## src/rtl/touch_pkg.sv

```systemverilog
// rtl/touch_pkg.sv - shared state type, frame sizes and status-word layout for the touch panel SPI master
package touch_pkg;
  typedef enum logic [1:0] {IDLE, LOW, HIGH} touchState_e;

  localparam int CMD_BITS   = 8;
  localparam int READ_BITS  = 16;
  localparam int TOTAL_BITS = CMD_BITS + READ_BITS;

  localparam int BUSY_BIT   = 15;
  localparam int PEN_BIT    = 14;
  localparam int RESULT_MSB = 11;

  localparam int RX_HI = 14;
  localparam int RX_LO = 3;
endpackage

```

## src/rtl/touch_sck_div.sv

```systemverilog
// rtl/touch_sck_div.sv - sck phase divider; one-cycle phaseTick at the end of each CLK_DIV-cycle phase
module touch_sck_div
  import touch_pkg::*;
#(
  parameter int CLK_DIV = 16
) (
  input  logic clk,
  input  logic rstn,
  input  logic en,
  input  logic clr,
  output logic phaseTick
);
  localparam logic [7:0] DIV_LAST = 8'(CLK_DIV - 1);

  logic [7:0] count;

  assign phaseTick = en && !clr && (count == DIV_LAST);

  always_ff @(posedge clk or negedge rstn) begin
    if (!rstn) begin
      count <= '0;
    end else if (clr || phaseTick) begin
      count <= '0;
    end else if (en) begin
      count <= count + 8'd1;
    end
  end
endmodule

```

## src/rtl/touch_spi.sv

```systemverilog
// rtl/touch_spi.sv - memory-mapped SPI master for an XPT2046-class touch controller
// Optional pen-down input and status bit enabled by defining TOUCH_PENIRQ_EN.
module touch_spi
  import touch_pkg::*;
#(
  parameter int CLK_DIV = 16
) (
  input  logic                clk,
  input  logic                rstn,
  input  logic                load,
  input  logic [CMD_BITS-1:0] in,
`ifdef TOUCH_PENIRQ_EN
  input  logic                penirq_n,
`endif
  output logic [15:0]         out,
  output logic                mosi,
  input  logic                miso,
  output logic                sck
);
  localparam logic [4:0] CMD_CNT  = 5'(CMD_BITS);
  localparam logic [4:0] LAST_BIT = 5'(TOTAL_BITS - 1);

  touchState_e           state;
  logic [4:0]            bitCnt;
  logic [CMD_BITS-1:0]   txShift;
  logic [READ_BITS-1:0]  rxShift;
  logic [RESULT_MSB:0]   result;
  logic                  busy;
  logic                  pen;
  logic                  phaseTick;

  touch_sck_div #(.CLK_DIV(CLK_DIV)) uDiv (
    .clk      (clk),
    .rstn     (rstn),
    .en       (state != IDLE),
    .clr      (state == IDLE),
    .phaseTick(phaseTick)
  );

  always_ff @(posedge clk or negedge rstn) begin
    if (!rstn) begin
      state   <= IDLE;
      sck     <= 1'b0;
      mosi    <= 1'b0;
      busy    <= 1'b0;
      bitCnt  <= '0;
      txShift <= '0;
      rxShift <= '0;
      result  <= '0;
    end else begin
      case (state)
        IDLE: begin
          if (load) begin
            txShift <= in;
            rxShift <= '0;
            bitCnt  <= '0;
            mosi    <= in[CMD_BITS-1];
            busy    <= 1'b1;
            state   <= LOW;
          end
        end
        LOW: begin
          if (phaseTick) begin
            sck   <= 1'b1;
            state <= HIGH;
            // Reply bits only follow the command; earlier miso is don't-care.
            if (bitCnt >= CMD_CNT) rxShift <= {rxShift[READ_BITS-2:0], miso};
          end
        end
        HIGH: begin
          if (phaseTick) begin
            sck <= 1'b0;
            if (bitCnt == LAST_BIT) begin
              state  <= IDLE;
              busy   <= 1'b0;
              mosi   <= 1'b0;
              bitCnt <= '0;
              result <= rxShift[RX_HI:RX_LO];
            end else begin
              state   <= LOW;
              bitCnt  <= bitCnt + 5'd1;
              txShift <= {txShift[CMD_BITS-2:0], 1'b0};
              mosi    <= txShift[CMD_BITS-2];
            end
          end
        end
        default: state <= IDLE;
      endcase
    end
  end

`ifdef TOUCH_PENIRQ_EN
  logic [1:0] penSync;

  always_ff @(posedge clk or negedge rstn) begin
    if (!rstn) penSync <= 2'b11;
    else       penSync <= {penSync[0], penirq_n};
  end

  assign pen = ~penSync[1];
`else
  assign pen = 1'b0;
`endif

  always_comb begin
    out               = '0;
    out[BUSY_BIT]     = busy;
    out[PEN_BIT]      = pen;
    out[RESULT_MSB:0] = result;
  end
endmodule

```

## config.mk

```make
export PLATFORM = ihp-sg13g2
export DESIGN_NAME = touch_spi
export DESIGN_NICKNAME = d
export VERILOG_FILES = /design/src/rtl/touch_pkg.sv /design/src/rtl/touch_sck_div.sv /design/src/rtl/touch_spi.sv
export SDC_FILE = /design/constraint.sdc
export NUM_CORES = 1
export LEC_CHECK = 0
export CORE_MARGIN = 24
export CORE_UTILIZATION = 65
export CTS_CLUSTER_DIAMETER = 50
export DETAILED_ROUTE_END_ITERATION = 10
export DONT_BUFFER_PORTS = 1
export GPL_TIMING_DRIVEN = 0
export HOLD_SLACK_MARGIN = 0.02
export PLACE_DENSITY = 0.86
export SLEW_MARGIN = 20
export SYNTH_ARGS = -nofsm -noshare
export SYNTH_HDL_FRONTEND = slang
export SYNTH_SLANG_ARGS = --single-unit
```

## constraint.sdc

```tcl
create_clock -name clk -period 3.1 [get_ports clk]
set_clock_uncertainty 0.2 [all_clocks]
set_input_delay 0.465 -clock clk [delete_from_list [all_inputs] [get_ports clk]]
set_output_delay 0.465 -clock clk [all_outputs]
set_load 0.03 [all_outputs]
```

==> qor.yml, run 1 <==
startpoint_type: "flop"
clockBufferDepth: 2
holdPathStages: 2
crit_arrival_ns: 1.78
slowest_delay_ns: 0.24
stdcell_area_sq_um: 4540
finalMaxSlewViolations: 0
die_w_um: 129
drt_drc_violations_left: 0
area_delta_synth_final_pct: 5.21
drv_fanout: 0
synth_comb_area_leader: "simple AND/OR/NAND/NOR gates"
layout-drive-gt1-share: 0.122
metal3WireLength_um: 2760
end_kind: "flop"
wl_um: 6130
rsz0062_at_grt: "false"
grt_pass1_wl_um: 10400
initial_utilization: 0.704
finalSetupViolCount: 0
synth_xor_area_frac: 0.0202
antenna_found_initial: 0
cts_tree: "built"
yosys_warnings: 1
via_per_inst: 6.62
fin_crit_sh: 0.606
grt_start_max_net_pins: 53
critPathMostFrequentCell: "buf_1"
worstPathMaxFanout: 8
synth.ff_latch_count: 52
taps: 0
yosysSeqAreaShare: 0.590
wl_metal2_um: 3260
layout.nets: 239
clockRootBuffer: "buf_4"
leakagePower_nw: 131
route.antenna.remaining_nets: 0
drt-pass1-iter-count: 4
wire_per_inst_um: 26.8
fmaxAchievable_ghz: 0.532
finalWorstSetupSlack_ns: 1.22
final.setup.tns_ns: 0
metal4WireLength_um: 111
cts_buffers: 9
synth_area_sq_um: 4310
synthMuxAreaShare: 0.124
status: "finished, final reports clean"
final.min_clock_period_ns: 1.88
synth.distinct_cells: 33
vias: 1515
overflow: 0
grt_pass1_vias: 1622
synth_cells: 206
ir_drop_v: 0.00158
cp_slowest_cell: "dfrbpq_1"
clock-sinks: 52
power.density_nw_per_um2: 250
grtUsageTotal: 0.0543
place.gp.congestion: 0.469
r2r_cells: 9
hold_viol: 0
hp-class: "flop to flop"
core_area_sq_um: 6130
relSlewSlack: 0.885
dp_slack_ns: 1.25
worstSkewPairLatency_ns: 0.23
crit_type: "flop to flop"
dp_hpwl_um: 4600
place_area_sq_um: 4390
cts_resized: 0
drv_cap: 0
die_h_um: 129
port_buffers: 0
path_cells: "and4_2 -> buf_8 -> buf_1 -> and2_2 -> nand4_1 -> buf_4 -> buf_16 -> buf_1 -> mux2_1"
synth_area_leader_cell: "dfrbpq_1"
synth_compound_area_frac: 0.0492
antenna_cells: 0
htree_levels: 3
row_count: 20
postCtsSetupRepairBufs: 0
synth_area_leaders: "dfrbpq_1 59%, mux2_1 10%, and2_1 3.6%"
worst_pin_slew_ns: 0.288
die_area_sq_um: 16800
dr.first_iter.drc_count: 95
syn_area_per_cell_sq_um: 20.9
yosys.area_share.simple: 0.158
ctsHoldBuffers: 0
io_pins: 30
synth_top_area_share: 0.590
ys.flop_type: "dfrbpq_1"
worstPathRequired_ns: 3.01
path_clk_slew_ns: 0.05
cells in the final DEF, fill, tap and decap left out, types with 3 or more instances in the layout:
master     n
dfrbpq_1  52
mux2_1    24
nor2_1    19
and2_1    17
nand3_1   16
buf_1     14
inv_1     14
buf_4     11
o21ai_1   10
nand2_1    7
a221oi_1   6
xor2_1     5
mux2_2     5
nand4_1    3
tielo      3
synth_stat cells (2+ instances only):
| cell | number |
|---|---|
| dfrbpq_1 | 52 |
| nand2_2 | 2 |
| nand4_1 | 3 |
| nand3_1 | 16 |
| nand2_1 | 7 |
| nor2_1 | 19 |
| nor2b_1 | 2 |
| mux2_1 | 24 |
| o21ai_1 | 10 |
| buf_4 | 2 |
| buf_8 | 2 |
| buf_2 | 2 |
| a221oi_1 | 6 |
| xor2_1 | 5 |
| and3_1 | 2 |
| mux2_2 | 5 |
| buf_1 | 6 |
| inv_1 | 10 |
| and2_1 | 17 |
cell families (layout without fill, tap and decap cells):
group | after synthesis | after routing
and+or+nand+nor | 75 | 75
muxes | 29 | 29
buffers and inverters | 24 | 45
xor gates and xnor gates | 6 | 6
other | 1 | 3
AOI/OAI and AO/OA | 19 | 19
DFF | 52 | 52
through the flow:
| step | utilization | power (W) | hold slack, ns | std cells |
|---|---|---|---|---|
| 3_3_place_gp | 0.706 | 0.000898 | 0.0739 | 208 |
| 4_1_cts | 0.740 | 0.00114 | 0.116 | 229 |
| 5_1_grt | 0.740 | 0.00116 | 0.126 | 229 |
| 6_report | 0.740 | 0.00113 | 0.108 | 229 |
| 2_1_floorplan | - | 0.000898 | 0.0613 | 208 |
| 3_5_place_dp | 0.715 | 0.000898 | 0.103 | 216 |
registers in the layout, summed over array words and instances, names as in the netlist:
name	count
rxShift	15
txShift	7
uDiv.count	8
busy	1
result	12
bitCnt	5
mosi	1
state	2
sck	1
area by class of cell:
class                      instances  area, sq um
buffer                            13          183
clock buffer                       9          131
timing repair buffer               8         58.1
fill                             241         1590
inverter                          11         61.7
sequential                        52         2550
multi-input combinational        129         1520
clock inverter                     4         21.8
tie                                3         21.8
critical path, delay by kind of cell, from the launching register on:
family / cells / cell delay (ns)
buffers and inverters: 5 / 0.62
and+or+nand+nor: 3 / 0.51
DFF: 1 / 0.24
muxes: 1 / 0.18
where the power goes:
| group | switching [W] | internal, W |
|---|---|---|
| clock network | 0.000136 | 0.000111 |
| registers | 0.000000558 | 0.000881 |
| logic | 0.00000302 | 0.00000240 |
| total | 0.000139 | 0.000994 |
metal layers:
metal / up-vias / GRT usage / share of wire
Metal4: 0 / 0 / 0.018
Metal1: 786 / - / -
Metal5: - / 0 / 0
Metal2: 702 / 0.137 / 0.53
Metal3: 27 / 0.0863 / 0.45
worst paths after layout:
| check | startpoint | slack (ns) | to |
|---|---|---|---|
| worst min-delay path | busy | 0.11 | busy |
| worst min register to register | busy | 0.11 | busy |
| worst max register to register | uDiv.count[0] | 1.22 | rxShift[8] |
| worst max-delay path | uDiv.count[0] | 1.22 | rxShift[8] |
| min in group asynchronous | rstn | 0.14 | rxShift[2] |
| max in group asynchronous | rstn | 2.53 | txShift[6] |
Note: power is estimated with default switching activity, not from simulation.
==> inputs of run 2 (changes only) <==
--- a/config.mk
+++ b/config.mk
@@ -5,14 +5,15 @@
 export SDC_FILE = /design/constraint.sdc
 export NUM_CORES = 1
 export LEC_CHECK = 0
+export ABC_AREA = 1
 export CORE_MARGIN = 24
-export CORE_UTILIZATION = 65
+export CORE_UTILIZATION = 55
 export CTS_CLUSTER_DIAMETER = 50
 export DETAILED_ROUTE_END_ITERATION = 10
 export DONT_BUFFER_PORTS = 1
 export GPL_TIMING_DRIVEN = 0
 export HOLD_SLACK_MARGIN = 0.02
-export PLACE_DENSITY = 0.86
+export PLACE_DENSITY = 0.77
 export SLEW_MARGIN = 20
 export SYNTH_ARGS = -nofsm -noshare
 export SYNTH_HDL_FRONTEND = slang
==> constraint.sdc (replaced) <==
create_clock -name clk -period 1.52 [get_ports clk]
set_clock_uncertainty 0.2 [all_clocks]
set_input_delay 0.228 -clock clk [delete_from_list [all_inputs] [get_ports clk]]
set_output_delay 0.228 -clock clk [all_outputs]
set_load 0.03 [all_outputs]
==> run 2 against run 1 <==
  * The run now ends with max-fanout violations unresolved
  * Clock power up 110%
  * Sequential share of layout area down 3.2 points
  * Setup slack worse by 1.1 ns
  * Synthesized cell count up 28%
  * Die area up 11%
  * Synthesized area down 0.59%
  * Hold slack worse by 0.014 ns
  * Non-clock buffer count up 16
  * Critical path depth up 1
  * Register-to-register slack worse by 1.1 ns
  * Critical endpoint is now txShift[0]
==> qor.yml, run 2 <==
status: "finished, violations left"
violations: "max-fanout violations"
finalSetupViolCount: 0
die_area_sq_um: 18600
yosysSeqAreaShare: 0.594
regMostFlops: "rxShift"
hold_viol: 0
syn_area_per_cell_sq_um: 16.2
grt_start_max_net_pins: 53
relSlewSlack: 0.906
final.min_clock_period_ns: 1.43
die_h_um: 136
holdPathStages: 2
grtUsageTotal: 0.0506
leakagePower_nw: 179
drv_cap: 0
htree_levels: 3
route.antenna.remaining_nets: 0
area_delta_synth_final_pct: 12.1
reg2reg_slack_ns: 0.09
worstPathMaxFanout: 8
wl_um: 6530
via_per_inst: 5.51
place.gp.congestion: 0.459
grt_pass1_vias: 1713
top_regs: "rxShift (15), result (12), uDiv.count (8)"
dr.first_iter.drc_count: 93
reg2reg_to: "txShift[0]"
path_clk_slew_ns: 0.05
crit_type: "flop to flop"
taps: 0
cp_slowest_cell: "dfrbpq_1"
antenna_cells: 0
synth_cells: 264
synth.ff_latch_count: 52
crit_buf_inv: 4
min_to: "rxShift[3]"
drt-pass1-iter-count: 4
port_buffers: 0
holdWs_ns: 0.0936
die_w_um: 136
vias: 1685
core_area_sq_um: 7300
antenna_found_initial: 0
stdcell_area_sq_um: 4810
largest_reg_flops: 15
overflow: 0
yosys_warnings: 1
slowest_delay_ns: 0.19
r2r_cells: 10
min_from: "rxShift[3]"
synth_area_sq_um: 4290
power.density_nw_per_um2: 497
drt_drc_violations_left: 0
synth_top_area_share: 0.594
fmaxAchievable_ghz: 0.702
cts_buffers: 9
hp-class: "flop to flop"
ys.flop_type: "dfrbpq_1"
startpoint_type: "flop"
dp_hpwl_um: 4660
io_pins: 30
synthTopCellsByCount: "67 x nand2_1, 52 x dfrbpq_1, 36 x inv_1"
layout-drive-gt1-share: 0.111
r2r-start: "uDiv.count[6]"
finalMaxSlewViolations: 0
grt_pass1_wl_um: 10200
end_kind: "flop"
path_cells: "inv_1 -> nand2b_1 -> nor2_1 -> nand3_1 -> nand2_2 -> buf_4 -> buf_4 -> buf_2 -> nand3_1 -> nand2_1"
layout.nets: 316
synth_area_leader_cell: "dfrbpq_1"
drv_fanout: 1
final_common_cell: "nand2_1"
worst_pin_slew_ns: 0.237
final_cell_mix: "67 x nand2_1, 52 x dfrbpq_1, 39 x inv_1, 31 x o21ai_1, 18 x nor2_1"
cts_tree: "built"
yosysMostFrequentCell: "nand2_1"
initial_utilization: 0.587
worstPathRequired_ns: 1.44
row_count: 22
clockBufferDepth: 2
cp_top_family: "simple AND/OR/NAND/NOR gates"
clockRootBuffer: "buf_4"
worstSkewPairLatency_ns: 0.23
fin_crit_sh: 0.938
crit_arrival_ns: 1.34
place_area_sq_um: 4350
ir_drop_v: 0.00474
fill_cells: 358
synth_area_leaders: "dfrbpq_1 59%, nand2_1 11%, o21ai_1 6.6%"
clock-sinks: 52
wire_per_inst_um: 21.3
rsz0062_at_grt: "false"
synth.distinct_cells: 19
## run 2: power breakdown
group          internal, W  total (W)  switching [W]
Combinational    0.0000221  0.0000468      0.0000247
Sequential         0.00183    0.00183              0
Clock             0.000226   0.000514       0.000287
Total              0.00208    0.00239       0.000312
## run 2: worst register-to-register path, stage delays in order, from the launching register on
cell and delay (ns):
dfrbpq_1 0.19, inv_1 0.06, nand2b_1 0.06, nor2_1 0.12, nand3_1 0.12, nand2_2 0.05
buf_4 0.12, buf_4 0.11, buf_2 0.12, nand3_1 0.11, nand2_1 0.05
## run 2: logic make-up (layout without fill, tap and decap cells)
| group | Yosys count | after routing | synth area share |
|---|---|---|---|
| and+or+nand+nor | 124 | 124 | 0.233 |
| DFF | 52 | 52 | 0.594 |
| buffers and inverters | 46 | 86 | 0.0711 |
| AOI/OAI and AO/OA | 34 | 34 | 0.0719 |
| muxes | 6 | 6 | 0.0254 |
| other | 1 | 3 | 0.00169 |
| xor gates and xnor gates | 1 | 1 | 0.00338 |
## run 2: layout make-up
cell class	instances	area, sq um	area share
timing repair buffer	27	348	0.0724
clock buffer	9	131	0.0272
tie	3	21.8	0.00453
sequential	52	2550	0.530
clock inverter	4	21.8	0.00453
inverter	36	198	0.0411
buffer	10	109	0.0226
multi-input combinational	165	1430	0.298
## run 2: repair_timing
action                                  in CTS  in global routing
setup buffers                                2                  6
resized for setup                            3                  5
hold buffers                                10                  2
hold endpoints to repair                    62                 52
pin swaps                                    2                  4
endpoints found under the setup margin       7                 22
## run 2: routing by layer
layer	part of all wire	wire, um	global-route usage	vias up
Metal5	0	0	0	-
Metal3	0.45	2940	0.0829	10
Metal4	0.013	84	0	0
Metal2	0.54	3510	0.124	723
Metal1	-	-	-	952
## run 2: worst max path at each step
stage	slack, ns	to	depth (start not counted)	start
6_report	0.09	txShift[0]	10	uDiv.count[6]
2_1_floorplan	0.38	result[0]	7	uDiv.count[0]
5_1_grt	0.007	bitCnt[3]	9	uDiv.count[1]
3_5_place_dp	-0.12	txShift[0]	9	state[1]
4_1_cts	0.01	rxShift[14]	7	state[1]
3_3_place_gp	0.19	txShift[5]	8	bitCnt[0]
## run 2: metrics by stage
stage                     instances  TNS [ns]  power [W]  setup WS (ns)   util
after floorplan                 266         0    0.00186          0.382      -
after global placement          266         0    0.00186          0.188  0.589
after detailed placement        273    -0.513    0.00186         -0.125  0.596
after CTS                       298         0    0.00238         0.0121  0.642
after global routing            306         0    0.00245        0.00668  0.658
final                           306         0    0.00239         0.0946  0.658
==> inputs of run 3 (changes only) <==
--- a/config.mk
+++ b/config.mk
@@ -13,7 +13,7 @@
 export DONT_BUFFER_PORTS = 1
 export GPL_TIMING_DRIVEN = 0
 export HOLD_SLACK_MARGIN = 0.02
-export PLACE_DENSITY = 0.77
+export PLACE_DENSITY = 0.85
 export SLEW_MARGIN = 20
 export SYNTH_ARGS = -nofsm -noshare
 export SYNTH_HDL_FRONTEND = slang
==> run 3 against run 2 <==
  * The run still ends with max-fanout violations unresolved
  * Sequential cell count unchanged
  * Wire length rose by 5.5%
  * Cell area is 1.5% higher
  * Clock power is 1% lower
  * Combinational power hardly changed
  * Utilization rose by 0.97 points
  * Hold slack worse by 0.018 ns
  * Register-to-register slack hardly changed
  * Highest routed layer unchanged
  * Via count grew 5.3%
==> qor.yml, run 3 (synthesis results as in run 2) <==
status: "finished, violations left"
violations: "max-fanout violations"
startpoint_type: "flop"
die_h_um: 136
clockBufferDepth: 2
route.antenna.remaining_nets: 0
grt_pass1_wl_um: 10900
relSlewSlack: 0.903
worstPathRequired_ns: 1.43
metal4WireLength_um: 280
worstSkewPairLatency_ns: 0.23
initial_utilization: 0.587
cts_buffers: 9
fmaxAchievable_ghz: 0.708
power.density_nw_per_um2: 489
fin_crit_sh: 0.929
hold_viol: 0
cts_tree: "built"
layout-drive-gt1-share: 0.135
finalMaxSlewViolations: 0
die_area_sq_um: 18600
die_w_um: 136
finalWorstSetupSlack_ns: 0.108
place_area_sq_um: 4350
ir_drop_v: 0.00405
wire_per_inst_um: 22.2
htree_levels: 3
core_area_sq_um: 7300
area_delta_synth_final_pct: 13.8
layout.nets: 320
hp-class: "flop to flop"
port_buffers: 0
dp_hpwl_um: 4780
final_cell_mix: "66 x nand2_1, 48 x dfrbpq_1, 39 x inv_1, 31 x o21ai_1, 18 x buf_1"
largest_reg_flops: 15
place.gp.congestion: 0.492
stdcell_area_sq_um: 4880
dp_slack_ns: -0.0986
drt_drc_violations_left: 0
fin_util: 0.668
metal3WireLength_um: 2930
grt_start_max_net_pins: 53
drv_cap: 0
vias: 1775
worstPathMaxFanout: 8
finalSetupViolCount: 0
row_count: 22
clockRootBuffer: "buf_4"
dr.first_iter.drc_count: 128
grt_pass1_vias: 1794
drv_fanout: 1
overflow: 0
wl_metal2_um: 3680
regMostFlops: "rxShift"
taps: 0
r2r_cells: 9
leakagePower_nw: 182
end_kind: "flop"
holdPathStages: 1
antenna_cells: 0
clock-sinks: 52
final_common_cell: "nand2_1"
final.setup.tns_ns: 0
io_pins: 30
top_regs: "rxShift (15), result (12), uDiv.count (8)"
crit_type: "flop to flop"
crit_arrival_ns: 1.32
wl_um: 6890
via_per_inst: 5.73
antenna_found_initial: 0
drt-pass1-iter-count: 4
worst_pin_slew_ns: 0.244
grtUsageTotal: 0.0533
final.min_clock_period_ns: 1.41
path_clk_slew_ns: 0.05
## run 3: changes by cell type in the layout (fill, tap and decap cells not counted), sizes merged
cell,change
buf,+4
## run 3: cell type report
cell class / instances / area, sq um
flip-flops and latches: 52 / 2550
fillers: 336 / 2420
multi-input cells: 165 / 1450
repair buffers: 31 / 399
inverters: 36 / 198
clock buffers: 9 / 131
plain buffers: 10 / 109
clock inverters: 4 / 21.8
tie cells: 3 / 21.8
## run 3: critical path, stage by stage (launching register included)
cell and delay, ns:
dfrbpq_2 0.21, nand2_2 0.06, nor3_2 0.17, nand2_2 0.14, nor2_2 0.10, nand2_2 0.10, buf_4 0.10, buf_2 0.11
nand2_1 0.05, o21ai_1 0.05
## run 3: metrics by stage
step / std cells / hold WS [ns] / total power, W
floorplan: 266 / 0.0631 / 0.00186
global placement: 266 / 0.0759 / 0.00186
detailed placement: 273 / 0.0811 / 0.00186
CTS: 294 / -0.0937 / 0.00237
global route: 310 / 0.0926 / 0.00245
finish: 310 / 0.0757 / 0.00239
## run 3: report_power, final
group,switching (W),total [W],internal (W)
sequential,0,0.00183,0.00183
combinational,0.0000245,0.0000467,0.0000221
clock,0.000283,0.000509,0.000226
total,0.000308,0.00239,0.00208
## run 3: worst paths after layout
check	start	to	slack (ns)
setup / recovery	uDiv.count[1]	result[1]	0.11
hold / removal	uDiv.count[0]	uDiv.count[0]	0.08
setup reg to reg	uDiv.count[1]	result[1]	0.11
hold reg to reg	uDiv.count[0]	uDiv.count[0]	0.08
max in group asynchronous	rstn	result[9]	0.60
min in group asynchronous	rstn	txShift[4]	0.48
## run 3: metal layers
layer / vias to the layer above / part of all wire / GRT usage
Metal5: - / 0 / 0
Metal1: 954 / - / -
Metal3: 44 / 0.43 / 0.0837
Metal2: 777 / 0.53 / 0.134
Metal4: 0 / 0.041 / 0.00203
## run 3: timing repair
| action | CTS | global route |
|---|---|---|
| resized for setup | 3 | 16 |
| hold buffers | 8 | 4 |
| setup buffers | 0 | 12 |
| endpoints found under the hold margin | 60 | 54 |
| setup endpoints to repair | 10 | 27 |
| pin swaps | 0 | 6 |
